## src/rtl/perf_pkg.sv

```systemverilog
// rtl/perf_pkg.sv - shared state encoding and select constants for the perf counter unit
package perf_pkg;

    typedef enum logic [1:0] {
        IDLE   = 2'd0,
        RUN    = 2'd1,
        FROZEN = 2'd2
    } perf_state_e;

    localparam int CYC_SEL = 0;

endpackage

```

## src/rtl/perf_cnt.sv

```systemverilog
// rtl/perf_cnt.sv - one counter with enable, sync clear and sticky overflow
// PERF_SATURATE_EN: overflow sticks at all-ones instead of wrapping to zero
module perf_cnt #(
    parameter int CNT_W = 32
) (
    input  logic             i_clk,
    input  logic             i_reset,
    input  logic             i_clr,
    input  logic             i_en,
    output logic [CNT_W-1:0] o_cnt,
    output logic             o_ovf
);

    always_ff @(posedge i_clk or negedge i_reset) begin
        if (!i_reset) begin
            o_cnt <= '0;
            o_ovf <= 1'b0;
        end else if (i_clr) begin
            o_cnt <= '0;
            o_ovf <= 1'b0;
        end else if (i_en) begin
            if (&o_cnt) begin
                o_ovf <= 1'b1;
`ifdef PERF_SATURATE_EN
                o_cnt <= o_cnt;
`else
                o_cnt <= '0;
`endif
            end else begin
                o_cnt <= o_cnt + CNT_W'(1);
            end
        end
    end

endmodule

```

## src/rtl/perf_counter_unit.sv

```systemverilog
// rtl/perf_counter_unit.sv - windowed cycle/event counters with registered read port
// PERF_SATURATE_EN selects saturating counters (see perf_cnt)
module perf_counter_unit
    import perf_pkg::*;
#(
    parameter int  NUM_EVT = 4,
    parameter int  CNT_W   = 32,
    localparam int SEL_W   = $clog2(NUM_EVT + 1)
) (
    input  logic               i_clk,
    input  logic               i_reset,
    input  logic               i_start,
    input  logic               i_stop,
    input  logic               i_clr,
    input  logic [NUM_EVT-1:0] i_evt,
    input  logic [SEL_W-1:0]   i_rd_sel,
    input  logic               i_rd_req,
    output logic [CNT_W-1:0]   o_rd_data,
    output logic               o_rd_vld,
    output logic [NUM_EVT:0]   o_ovf,
    output logic               o_running,
    output logic               o_done
);

    perf_state_e state_q, state_d;
    logic        run_en;
    logic [NUM_EVT:0]  cnt_en;
    logic [CNT_W-1:0]  cnt [NUM_EVT+1];
    logic [CNT_W-1:0]  rd_mux;

    always_comb begin
        state_d = state_q;
        if (i_clr) begin
            state_d = IDLE;
        end else begin
            case (state_q)
                IDLE:    if (i_start) state_d = RUN;
                RUN:     if (i_stop)  state_d = FROZEN;
                default: state_d = state_q;
            endcase
        end
    end

    // Flags are decoded from the next state so they move on the same edge as the state
    always_ff @(posedge i_clk or negedge i_reset) begin
        if (!i_reset) begin
            state_q   <= IDLE;
            o_running <= 1'b0;
            o_done    <= 1'b0;
        end else begin
            state_q   <= state_d;
            o_running <= (state_d == RUN);
            o_done    <= (state_d == FROZEN);
        end
    end

    assign run_en = (state_q == RUN);

    always_comb begin
        cnt_en = '0;
        cnt_en[CYC_SEL] = run_en;
        for (int k = 0; k < NUM_EVT; k++) begin
            cnt_en[CYC_SEL + 1 + k] = run_en & i_evt[k];
        end
    end

    for (genvar g = 0; g <= NUM_EVT; g++) begin : g_cnt
        perf_cnt #(
            .CNT_W (CNT_W)
        ) u_cnt (
            .i_clk   (i_clk),
            .i_reset (i_reset),
            .i_clr   (i_clr),
            .i_en    (cnt_en[g]),
            .o_cnt   (cnt[g]),
            .o_ovf   (o_ovf[g])
        );
    end

    // Unmatched selects fall through to zero
    always_comb begin
        rd_mux = '0;
        for (int k = 0; k <= NUM_EVT; k++) begin
            if (i_rd_sel == SEL_W'(k)) rd_mux = cnt[k];
        end
    end

    always_ff @(posedge i_clk or negedge i_reset) begin
        if (!i_reset) begin
            o_rd_data <= '0;
            o_rd_vld  <= 1'b0;
        end else begin
            o_rd_vld <= i_rd_req;
            if (i_rd_req) o_rd_data <= rd_mux;
        end
    end

endmodule

```

## config.mk

```make
export PLATFORM = ihp-sg13g2
export DESIGN_NAME = perf_counter_unit
export DESIGN_NICKNAME = d
export VERILOG_FILES = /design/src/rtl/perf_pkg.sv /design/src/rtl/perf_cnt.sv /design/src/rtl/perf_counter_unit.sv
export SDC_FILE = /design/constraint.sdc
export NUM_CORES = 1
export LEC_CHECK = 0
export BUFFER_PORTS_ARGS = -buffer_cell sg13g2_buf_2
export CAP_MARGIN = 10
export CORE_ASPECT_RATIO = 1.75
export CORE_MARGIN = 20
export CORE_UTILIZATION = 45
export CTS_BUF_LIST = sg13g2_buf_16
export CTS_CLUSTER_DIAMETER = 30
export DETAILED_ROUTE_END_ITERATION = 12
export HOLD_SLACK_MARGIN = 0.1
export MAX_ROUTING_LAYER = Metal4
export PLACE_DENSITY = 0.68
export SETUP_SLACK_MARGIN = 0.5
export SYNTH_ARGS = -nofsm -noshare
export SYNTH_HDL_FRONTEND = slang
export SYNTH_SLANG_ARGS = --single-unit
```

## constraint.sdc

```tcl
create_clock -name i_clk -period 1.4 [get_ports i_clk]
set_input_delay 0.07 -clock i_clk [delete_from_list [all_inputs] [get_ports i_clk]]
set_output_delay 0.07 -clock i_clk [all_outputs]
set_load 0.005 [all_outputs]
```

# Yosys cells after proc, flatten, opt, wreduce, memory -nomap -nowiden
# Cells that the tools add are included.
classes:
  n_addsub: 5
  muxes: 39
  bitwise: 4
  reduce_logical: 22
  eq_ne: 7
ops:
  columns: ["operator", "count"]
  rows:
  - ["$mux 32", 20]
  - ["$add 32x1->32 const B", 5]
  - ["$reduce_and 32->1", 5]
  - ["$reduce_bool 2->1", 10]
  - ["$mux 1", 15]
  - ["$reduce_and 2->1", 5]
  - ["$eq 3x2->1 const B", 2]
  - ["$mux 2", 3]
  - ["$and 1x1->1", 4]
  - ["$eq 2x1->1 const B", 2]
  - ["$pmux 2 s2", 1]
  - ["$eq 3x1->1 const B", 1]
  - ["$eq 3x3->1 const B", 1]
  - ["$logic_not 3->1", 1]
  - ["$eq 2x2->1 const B", 1]
  - ["$logic_not 2->1", 1]
word_totals:
  register_bits: 202
  input_bits: 13
  wordCells: 92
  output_inout_bits: 40

# Longest topological paths before layout
# Gate-level depths: netlist (run 1).
depth:
  depth_word: 6
  depth_mapped: 10
  depth_no_buf: 5

# Cells and area by module
# From an unflattened synthesis (run 1), not the netlist that was laid out.
unflattened:
  hier_cells: 1146
  area_unflattened_um2: 19998.9
by_module_without_submodules:
  columns: ["mod", "cells_per_inst", "n_inst", "area_each_um2", "seq_area_each_um2"]
  rows:
  - ["perf_cnt", 160, 5, 2928.4, 1616.6]
  - ["perf_counter_unit", 346, 1, 5356.7, 1812.6]

# Least setup slack after synthesis (run 1)
# No wires, ideal clock.
synth_path:
  path_kind: "register to register"
  from: "register state_q[0]"
  to: "register g_cnt[2].u_cnt.o_cnt[26]"
  setup_slack_ns: 0.100
  period_less_slack_ns: 1.300
  arrival_ns: 1.174
  setup_ns: 0.126
  t_required_ns: 1.274
  path_stages_with_launch: 11
  path_buffers: 5
  cell_sequence: "dfrbpq_1 > buf_4 > nand3b_1 > buf_2 > nor3_1 > buf_4 > nand4_1 > buf_2 > buf_4 > or3_1 > a21oi_1"
synth_via:
  elab_chain_len: 3
synth_lines:
  columns: ["element", "line_no", "rtl"]
  rows:
  - ["start, declared", "perf_counter_unit.sv:25", "perf_state_e state_q, state_d;"]
  - ["start signal, assigned", "perf_counter_unit.sv:51", "state_q <= state_d;"]
  - ["$eq 2x1->1", "perf_counter_unit.sv:57", "assign run_en = (state_q == RUN);"]
  - ["$and 1x1->1", "perf_counter_unit.sv:63", "cnt_en[CYC_SEL + 1 + k] = run_en & i_evt[k];"]
  - ["$reduce_bool 2->1 (no source line)", null, null]
  - ["end signal, assigned", "perf_cnt.sv:30", "o_cnt <= o_cnt + CNT_W'(1);"]
  - ["end, declared", "perf_cnt.sv:10", "output logic [CNT_W-1:0] o_cnt,"]
# No other way between the ends.
# A chain may end at the register's enable or synchronous reset.

# Final worst setup path (run 1)
layout_path:
  from: "register state_q[1]"
  to: "register g_cnt[0].u_cnt.o_cnt[31]"
layout_via:
  elab_chain_len: 2
layout_lines:
  columns: ["element", "line_no"]
  rows:
  - ["$eq 2x1->1", "perf_counter_unit.sv:57"]
  - ["$reduce_bool 2->1 (no source line)", null]
  - ["end signal, assigned", "perf_cnt.sv:30"]
  - ["end, declared", "perf_cnt.sv:10"]
# No other way between the ends.

==> metrics, run 1 <==
outcome=complete, no violations; root buffer cell=buf_16; Final Hold Viols=0; Die Span Y=319 um; VDD IR max=16.1 mV; max-fanout violation count=0; worst path required time=1.53 ns; num ports=53; TritonCTS clock tree=built; n_diodes=0; final setup fails=0; top post-synthesis cells by count=dfrbpq_1 (202), nor2_1 (197), xor2_1 (85); vias in the first global route=9,679; Iter 0 DRT Violations=569; Main synth FF type=dfrbpq_1; die area=63,500 um^2; Post-DP HPWL=35.4 mm; Routed WL=47.8 mm; CP max FO=7; Core Util, Final=60.5%; YS warnings=1; core area=43,800 um^2; mapped cell area=20,000 um^2; syn_area_per_cell=17.2 um^2; Worst-Margin Slew=0.298 ns; grt total ovfl=0; Mapped Nets=1,178; RePlAce Congestion=0.616; WS Path Type=flip-flop to flip-flop; fmax=734 MHz; hold path endpoint=g_cnt[3].u_cnt.o_cnt[2]; fraction of layout cells with a size suffix above 1=24.3%; reg2reg start=state_q[1]; antenna viol nets, final=0; Core Rows=73; initial antenna violation count=0; area fraction of the dominant cell type after synthesis=49.5%; setup slack, reg-to-reg=0.04 ns; Cell Pwr Density=644 nW/um^2; Lkg Pwr=1300 nW; DRT Pass-1 Iters=5; Max Cap Viol=0; Crit. End Element=flip-flop; slew margin rel.=88.1%; Final min period=1.36 ns; drt wl/cell=30.9 um; worst reg2reg path depth=10; Fill cells=2,156; Setup TNS Final=0 ns; first-pass GRT wire length=70.3 mm; sequential area share after synthesis=49.5%; largest net degree at the start of global routing=9; Max Transition Viols Final=0; Netlist cell types=33; Hold WC Path Type=input port to flip-flop; most common cell in the netlist=dfrbpq_1; Place WS=-0.0748 ns; Via density=6.50; RSZ-0062 raised after global routing=true; cell taking the most area after synthesis=dfrbpq_1; CTS Buf Count=52; drt drc=0; H-tree levels=3; Worst-Skew Late Latency=0.27 ns; hold depth=4; Clock Sinks=202; largest cells by area after synthesis=dfrbpq_1 (50%), nor2_1 (7.2%), xor2_1 (6.2%); Yosys reg bits=202; Hold Crit Start=i_evt[2]; Layout Nets=1,529; Post-Synthesis Cells=1,165; Die Wd=199 um; clock transition at the registers of the reported paths=0.02 ns; worst setup margin=0.0367 ns; Initial Utilization=45.6%; total track usage=13.5%; DR vias=10,100; R2R Path End=g_cnt[0].u_cnt.o_cnt[31]; Layout area overhead=32.6%; Clock Path Buffers=3; CP Data Arrival Time=1.50 ns; n_taps=0; quantity of I/O buffers inserted on ports=52; Clock Skew=0.00807 ns; CP startpoint kind=flip-flop; final worst-path cycle share=97.4%
-- cell families (layout without fill, tap and decap cells) --
| logic type | count (synthesis) | after routing | synth area share [%] |
|---|---|---|---|
| and+or+nand+nor | 499 | 499 | 22.7 |
| xor gates and xnor gates | 130 | 130 | 9.44 |
| buffers and inverters | 132 | 514 | 5.06 |
| muxes | 61 | 61 | 6.44 |
| DFF | 202 | 202 | 49.5 |
| AOI/OAI and AO/OA | 141 | 141 | 6.82 |
-- worst max-delay path, stage by stage (launching register included) --
cell and delay [ns]:
dfrbpq_2 0.20, buf_1 0.10, buf_8 0.08, nand2b_2 0.11, buf_8 0.09, nor4_2 0.15
buf_2 0.12, nand4_1 0.11, buf_1 0.10, o21ai_1 0.08, a21oi_1 0.07
-- per-layer routing --
| layer | wire, um | track usage (%) |
|---|---|---|
| Metal3 | 16500 | 11.9 |
| Metal5 | 0 | - |
| Metal4 | 4950 | 1.83 |
| Metal2 | 26300 | 27.1 |
-- how the worst max path moves through the flow --
stage | start | end | slack, ns | cells past startpoint
final | state_q[1] | g_cnt[0].u_cnt.o_cnt[31] | 0.04 | 10
after global routing | state_q[1] | g_cnt[2].u_cnt.o_cnt[17] | -0.07 | 9
after CTS | state_q[1] | g_cnt[2].u_cnt.o_cnt[30] | 0.04 | 6
after detailed placement | state_q[0] | g_cnt[2].u_cnt.o_cnt[30] | -0.07 | 6
after global placement | state_q[0] | g_cnt[2].u_cnt.o_cnt[30] | -0.05 | 6
after floorplan | g_cnt[3].u_cnt.o_cnt[9] | g_cnt[3].u_cnt.o_cnt[31] | 0.13 | 6
-- layout by cell type, fill, tap and decap left out, drive strengths merged, types with 46 or more instances in the layout --
| master | instances |
|---|---|
| nand4 | 68 |
| nor2 | 198 |
| xor2 | 85 |
| a21oi | 68 |
| mux2 | 52 |
| dfrbpq | 202 |
| nand3 | 46 |
| nand2 | 51 |
| inv | 52 |
| buf | 455 |
-- power breakdown --
part	switching, W	internal, W
Combinational	0.000343	0.000262
Clock	0.00239	0.00612
Sequential	0.0000342	0.00791
Total	0.00277	0.0143
-- area by class of cell --
cell class,count,area [um^2],share of cell area (%)
Inverter,25,136,0.513
Clock inverter,27,216,0.815
Timing Repair Buffer,404,4090,15.4
Sequential cell,202,9950,37.5
Clock buffer,58,2630,9.93
Multi-Input combinational cell,831,9480,35.8
-- sequential cells by signal, indices dropped and copies added, names as in the netlist --
| name | count |
|---|---|
| g_cnt.u_cnt.o_cnt | 160 |
| o_rd_data | 32 |
| g_cnt.u_cnt.o_ovf | 5 |
| state_q | 2 |
| o_done | 1 |
| o_rd_vld | 1 |
| o_running | 1 |
-- per-stage QoR --
stage	total power [W]	instance area [um^2]	hold slack (ns)	std cells
floorplan	0.00826	20400	0.102	1165
global placement	0.00851	21600	0.221	1333
detailed placement	0.00851	21600	0.217	1333
CTS	0.0171	25700	0.104	1504
global route	0.0174	26500	0.118	1547
finish	0.0171	26500	0.117	1547
-- repair_timing --
item,4_1_cts,5_1_grt
setup buffers,79,43
resized for setup,88,96
cloned,0,0
setup endpoints to repair,180,199
hold buffers,7,0
hold endpoints to repair,16,0
pin swaps,77,71
Power figures use the tool's default switching activity.
==> run 2: changes to the inputs <==
--- a/config.mk
+++ b/config.mk
@@ -5,6 +5,7 @@
 export SDC_FILE = /design/constraint.sdc
 export NUM_CORES = 1
 export LEC_CHECK = 0
+export ABC_AREA = 1
 export BUFFER_PORTS_ARGS = -buffer_cell sg13g2_buf_2
 export CAP_MARGIN = 10
 export CORE_ASPECT_RATIO = 1.75
==> metrics, run 2 <==
Sw Pwr=0.00274 W (-1.1%); largest reg by FF count=g_cnt.u_cnt.o_cnt; slowest CP cell=dfrbpq_2; Max Cap Viol=0 (unchanged); sequential share of power=48.6% (+2.0 points); worst setup margin=-0.489 ns (-0.525 ns); Top Registers=g_cnt.u_cnt.o_cnt x160, o_rd_data x32, g_cnt.u_cnt.o_ovf x5; hold depth=3 (-1); DR vias=11,000 (+9.3%); Place WS=-0.415 ns (-0.340 ns); critical path, cell by cell=nand3_1 -> nor2b_2 -> buf_1 -> nand2_2 -> buf_1 -> buf_1 -> buf_1 -> buf_1 -> buf_1 -> buf_1 -> buf_1 -> buf_1 -> buf_1 -> buf_1 -> buf_1 -> buf_1 -> buf_1 -> buf_1 -> nor2_2 -> o21ai_1 -> nor2_1; Routed WL=47.6 mm (-0.50%); crit-path max cell delay=0.19 ns (about the same); most common cell in the netlist=dfrbpq_1; max-fanout violation count=0 (unchanged); total track usage=14.2% (+0.78 points); sequential area share after synthesis=53.6% (+4.1 points); YS warnings=1 (unchanged); initial antenna violation count=0 (unchanged); Mapped Nets=1,242 (+5.4%); mapped cell area=18,500 um^2 (-7.6%); Max Transition Viols Final=0 (unchanged); drt drc=0 (unchanged); CTS Buf Count=48 (-7.7%); drt wl/cell=25.8 um (-17%); Crit. End Element=flip-flop; Final min period=1.89 ns (+0.525 ns); commonest non-fill, non-tap cell in the layout=buf_1; CP max FO=3 (-4); clock transition at the registers of the reported paths=0.02 ns (about the same); RSZ-0062 raised after global routing=true; most frequent cells in the layout=buf_1 (401), dfrbpq_1 (185), inv_1 (147), buf_2 (147), nor2_1 (108); max reg flops=160 (unchanged); n_taps=0 (unchanged); final setup fails=110 (+110); syn_area_per_cell=15.0 um^2 (-12%); internal power=0.0136 W (-4.8%); root buffer cell=buf_16; Worst-Skew Late Latency=0.26 ns (about the same); Overall Power=0.0163 W (-4.2%); Clock Skew=0.00532 ns (-0.00275 ns); Post-DP HPWL=33.7 mm (-5.0%); Multi-input gate area=8050 um^2 (-15%); Clock Path Buffers=3 (unchanged); CP startpoint kind=flip-flop; largest cells by area after synthesis=dfrbpq_1 (54%), nor2_1 (6.6%), nor3_1 (6.4%); Hold Crit Start=i_clr; Hold WC Path Type=input port to flip-flop; register area=9930 um^2 (-0.20%); H-tree levels=3 (unchanged); Layout area overhead=45.3%; reg2reg start=g_cnt[3].u_cnt.o_cnt[0]; Via density=5.96 (-8.4%); Initial Utilization=45.7% (+0.15 points); Fill cells=1,901 (-12%); Die Wd=193 um (-3.1%); top post-synthesis cells by count=dfrbpq_1 (202), inv_1 (182), nor2_1 (169); fraction of layout cells with a size suffix above 1=30.4% (+6.1 points); Netlist cell types=28 (-15%); VDD IR max=13.4 mV (-16%); final worst-path cycle share=135% (+38 points); Critical Path Most Common Cell=buf_1; Iter 0 DRT Violations=856 (+50%); worst reg2reg path depth=21 (+11); vias in the first global route=10,300 (+6.4%); area fraction of the dominant cell type after synthesis=53.6% (+4.1 points); CP Data Arrival Time=2.03 ns (+0.53 ns); Lkg Pwr=1050 nW (-19%); switch share=16.8% (+0.52 points); hold path endpoint=g_cnt[4].u_cnt.o_cnt[1]; DRT Pass-1 Iters=4 (-1); TritonCTS clock tree=built; failing checks=negative setup slack; slew margin rel.=86.4% (-1.7 points); largest net degree at the start of global routing=9 (unchanged); WS Path Type=flip-flop to flip-flop; Layout Nets=1,831 (+20%); Main synth FF type=dfrbpq_1; R2R Path End=g_cnt[3].u_cnt.o_cnt[5]; Post-Synthesis Cells=1,229 (+5.5%); cell taking the most area after synthesis=dfrbpq_1; worst path required time=1.54 ns (about the same); n_diodes=0 (unchanged); fmax=529 MHz (-28%); Clock Sinks=202 (unchanged); antenna viol nets, final=0 (unchanged); first-pass GRT wire length=71.1 mm (+1.2%); Die Span Y=308 um (-3.4%); Core Rows=70 (-4.1%); Yosys reg bits=202 (unchanged); grt total ovfl=0 (unchanged); quantity of I/O buffers inserted on ports=52 (unchanged); core area=40,400 um^2 (-7.9%); Worst-Margin Slew=0.341 ns (+0.0435 ns); RePlAce Congestion=0.591 (-4.2%); logic gate share of total power=4.0% (+0.5 points); die area=59,500 um^2 (-6.4%); outcome=complete, but fails checks; clock power share=47.4% (-2.5 points); Cell Pwr Density=609 nW/um^2 (-5.4%); setup slack, reg-to-reg=-0.49 ns (-0.53 ns); num ports=53 (unchanged); Final Hold Viols=0 (unchanged)
run 2: layout make-up:
class                   instances  area share [%]
clock buffers                  51            8.62
clock inverters                27           0.885
inverters                     189            4.20
multi-input cells             785            30.0
flip-flops and latches        202            37.0
repair buffers                592            19.3
run 2: worst max-delay path by stage:
stage                     slack, ns  cells past startpoint               startpoint                  endpoint
after global routing          -0.63                     21  g_cnt[3].u_cnt.o_cnt[0]   g_cnt[3].u_cnt.o_cnt[5]
after detailed placement      -0.42                     15               state_q[1]  g_cnt[4].u_cnt.o_cnt[27]
final                         -0.49                     21  g_cnt[3].u_cnt.o_cnt[0]   g_cnt[3].u_cnt.o_cnt[5]
after CTS                     -0.40                     15               state_q[1]  g_cnt[4].u_cnt.o_cnt[24]
after global placement        -0.42                     15               state_q[1]  g_cnt[4].u_cnt.o_cnt[27]
after floorplan               -0.35                     15               state_q[1]  g_cnt[4].u_cnt.o_cnt[27]
run 2: metrics by stage:
stage	instances	hold WS, ns	area, um^2	TNS [ns]	utilization, %
final	1846	0.138	26800	-29.60	66.5
after global routing	1846	0.132	26800	-43.26	66.5
after CTS	1781	0.121	25800	-18.06	63.8
after detailed placement	1586	0.168	21700	-17.11	53.7
after global placement	1586	0.167	21700	-14.79	53.7
after floorplan	1229	0.102	18800	-7.93	-
run 2: critical path, delay by kind of cell (launching register included):
kind	cells	cell delay [ns]
compound gates	1	0.08
buf+inv	15	1.07
simple gates	5	0.43
flops	1	0.19
run 2: timing repair:
item	4_1_cts	5_1_grt
hold endpoints to repair	6	0
setup buffers	114	65
hold buffers	3	0
gates resized for setup	147	141
pin swaps	69	84
endpoints found under the setup margin	164	197
run 2: power by group through the flow:
stage / clock network [W] / logic, W / registers (W)
finish: 0.00775 / 0.000655 / 0.00794
global route: 0.00802 / 0.000714 / 0.00795
CTS: 0.00775 / 0.000623 / 0.00794
detailed placement: 0 / 0.000534 / 0.00800
global placement: 0 / 0.000527 / 0.00800
floorplan: 0 / 0.000203 / 0.00800
run 2: metal layers:
metal | wire [um] | track usage (%)
Metal2 | 27700 | 30.1
Metal3 | 15600 | 12.0
Metal4 | 4270 | 1.21
Metal5 | 0 | -
run 2: cell families after synthesis:
group                  Yosys count  share of synthesized area, %
AND/OR/NAND/NOR                575                          26.9
buffers and inverters          242                          8.12
AO/OA/AOI/OAI                  209                          11.3
flip-flops                     202                          53.6
XOR/XNOR                         1                        0.0786
==> run 3: changes to the inputs <==
--- a/config.mk
+++ b/config.mk
@@ -8,7 +8,7 @@
 export ABC_AREA = 1
 export BUFFER_PORTS_ARGS = -buffer_cell sg13g2_buf_2
 export CAP_MARGIN = 10
-export CORE_ASPECT_RATIO = 1.75
+export CORE_ASPECT_RATIO = 2
 export CORE_MARGIN = 20
 export CORE_UTILIZATION = 45
 export CTS_BUF_LIST = sg13g2_buf_16
@@ -16,7 +16,7 @@
 export DETAILED_ROUTE_END_ITERATION = 12
 export HOLD_SLACK_MARGIN = 0.1
 export MAX_ROUTING_LAYER = Metal4
-export PLACE_DENSITY = 0.68
+export PLACE_DENSITY = 0.66
 export SETUP_SLACK_MARGIN = 0.5
 export SYNTH_ARGS = -nofsm -noshare
 export SYNTH_HDL_FRONTEND = slang
==> constraint.sdc (replaced) <==
create_clock -name i_clk -period 2 [get_ports i_clk]
set_input_delay 0.1 -clock i_clk [delete_from_list [all_inputs] [get_ports i_clk]]
set_output_delay 0.1 -clock i_clk [all_outputs]
set_load 0.005 [all_outputs]
==> metrics, run 3 (synthesis results as in run 2) <==
root buffer cell=buf_16; Metal3 usage=11.2% (-0.76 points); Max Cap Viol=0 (unchanged); outcome=complete, but fails checks; n_taps=0 (unchanged); failing checks=negative setup slack; RePlAce Congestion=0.597 (+1.1%); Post-DP HPWL=30.3 mm (-9.9%); largest net degree at the start of global routing=9 (unchanged); grt total ovfl=0 (unchanged); Clock Skew=0.00819 ns (+0.00287 ns); Clock Path Buffers=3 (unchanged); Layout Nets=1,755 (-4.2%); fmax=464 MHz (-12%); Die Span Y=327 um (+6.0%); Overall Power=0.0116 W (-29%); crit-path max cell delay=0.21 ns (+0.02 ns); slew margin rel.=84.5% (-1.9 points); Metal3 Wirelength=16.2 mm (+3.9%); first-pass GRT wire length=68.2 mm (-4.1%); final worst-path cycle share=108% (-27 points); Final min period=2.16 ns (+0.267 ns); die area=59,900 um^2 (+0.58%); Metal2 wire length=27.4 mm (-0.82%); Max Transition Viols Final=0 (unchanged); core area=40,600 um^2 (+0.40%); max-fanout violation count=0 (unchanged); worst path required time=2.13 ns (+0.59 ns); antenna viol nets, final=0 (unchanged); quantity of I/O buffers inserted on ports=52 (unchanged); reg2reg start=g_cnt[1].u_cnt.o_cnt[0]; WS Path Type=flip-flop to flip-flop; Metal2 Use GR=29.2% (-0.88 points); Initial Utilization=45.6% (-0.18 points); Worst setup startpoint=g_cnt[1].u_cnt.o_cnt[0]; vias in the first global route=9,832 (-4.5%); GRT Metal4 Usage=1.38% (+0.16 points); DR vias=11,200 (+2.0%); critical path, cell by cell=nand3_1 -> nor2b_2 -> nand2_2 -> buf_1 -> buf_1 -> buf_2 -> buf_8 -> buf_8 -> buf_2 -> buf_2 -> buf_1 -> buf_1 -> buf_2 -> buf_8 -> buf_8 -> buf_8 -> buf_8 -> buf_8 -> buf_1 -> buf_1 -> inv_2 -> buf_1 -> nor3_1; Clock Sinks=202 (unchanged); CP startpoint kind=flip-flop; num ports=53 (unchanged); CTS Buf Count=44 (-8.3%); fraction of layout cells with a size suffix above 1=31.5% (+1.1 points); Hold Crit Start=i_clr; TritonCTS clock tree=built; Hold WC Path Type=input port to flip-flop; VDD IR max=11.3 mV (-16%); most frequent cells in the layout=buf_1 (340), dfrbpq_1 (170), inv_1 (161); DRT Pass-1 Iters=5 (+1); WHS=0.204 ns (+0.0667 ns); CP Data Arrival Time=2.29 ns (+0.26 ns); post-route cell area=26,500 um^2 (-1.1%); drt wl/cell=28.0 um (+8.8%); initial antenna violation count=0 (unchanged); Core Rows=75 (+7.1%); routed wl Metal4=5.86 mm (+37%); Lkg Pwr=1100 nW (+4.1%); grt peak-use layer=Metal2; largest reg by FF count=g_cnt.u_cnt.o_cnt; n_diodes=0 (unchanged); final setup fails=8 (-93%); Placed Instance Area=19,600 um^2 (-9.7%); Iter 0 DRT Violations=940 (+9.8%); Worst-Skew Late Latency=0.27 ns (about the same); Via density=6.35 (+6.5%); Crit. End Element=flip-flop; Layout area overhead=43.7%; CP max FO=5 (+2); total track usage=13.7% (-0.53 points); commonest non-fill, non-tap cell in the layout=buf_1; clock transition at the registers of the reported paths=0.02 ns (about the same); Cell Pwr Density=436 nW/um^2 (-28%); Worst-Margin Slew=0.389 ns (+0.0478 ns); Setup TNS Final=-0.475 ns (+29.13 ns); Top Registers=g_cnt.u_cnt.o_cnt x160, o_rd_data x32, g_cnt.u_cnt.o_ovf x5; slowest CP cell=dfrbpq_2; worst setup margin=-0.156 ns (+0.333 ns); max reg flops=160 (unchanged); RSZ-0062 raised after global routing=true; Die Wd=183 um (-5.1%); Routed WL=49.5 mm (+4.2%); H-tree levels=3 (unchanged); drt drc=0 (unchanged); Final Hold Viols=0 (unchanged)
## run 3: area by class of cell
cell class | count | area [um^2]
flip-flops and latches | 202 | 9950
repair buffers | 520 | 4740
multi-input cells | 785 | 8160
clock inverters | 19 | 172
inverters | 189 | 1110
fillers | 1883 | 14000
clock buffers | 53 | 2400
## run 3: per-stage QoR
stage | util (%) | cells | worst slack, ns
floorplan | - | 1229 | 0.247
global placement | 48.3 | 1364 | 0.0550
detailed placement | 48.3 | 1364 | 0.0229
CTS | 60.4 | 1683 | 0.213
global route | 65.5 | 1768 | -0.199
finish | 65.5 | 1768 | -0.156
## run 3: worst paths after layout
kind | slack [ns] | cells past startpoint | end
max | -0.16 | 23 | g_cnt[1].u_cnt.o_cnt[3]
min | 0.20 | 3 | g_cnt[4].u_cnt.o_cnt[23]
max reg2reg | -0.16 | 23 | g_cnt[1].u_cnt.o_cnt[3]
min reg2reg | 0.29 | 2 | g_cnt[1].u_cnt.o_ovf
max in group asynchronous | 0.83 | 5 | g_cnt[0].u_cnt.o_cnt[19]
min in group asynchronous | 0.45 | 2 | g_cnt[3].u_cnt.o_ovf
## run 3: layer usage
metal / part of all wire (%) / vias up
Metal5: 0 / -
Metal4: 12 / 0
Metal3: 33 / 743
Metal2: 55 / 5130
Metal1: - / 5345
## run 3: timing repair
item / in CTS / in global routing
pin swaps: 72 / 125
resized for setup: 123 / 276
hold buffers: 5 / 0
setup buffers: 242 / 85
endpoints found under the hold margin: 5 / 0
gates cloned: 0 / 0
setup endpoints to repair: 86 / 125
## run 3: power by group
part	internal, W	switching, W	total, W
sequential	0.00554	0.0000196	0.00556
combinational	0.000175	0.000272	0.000448
clock	0.00392	0.00164	0.00556
## run 3: critical path, delay by kind of cell (launching register included)
kind | cells | cell delay (ns)
flip-flops | 1 | 0.21
buffers and inverters | 19 | 1.36
AND/OR/NAND/NOR | 4 | 0.45
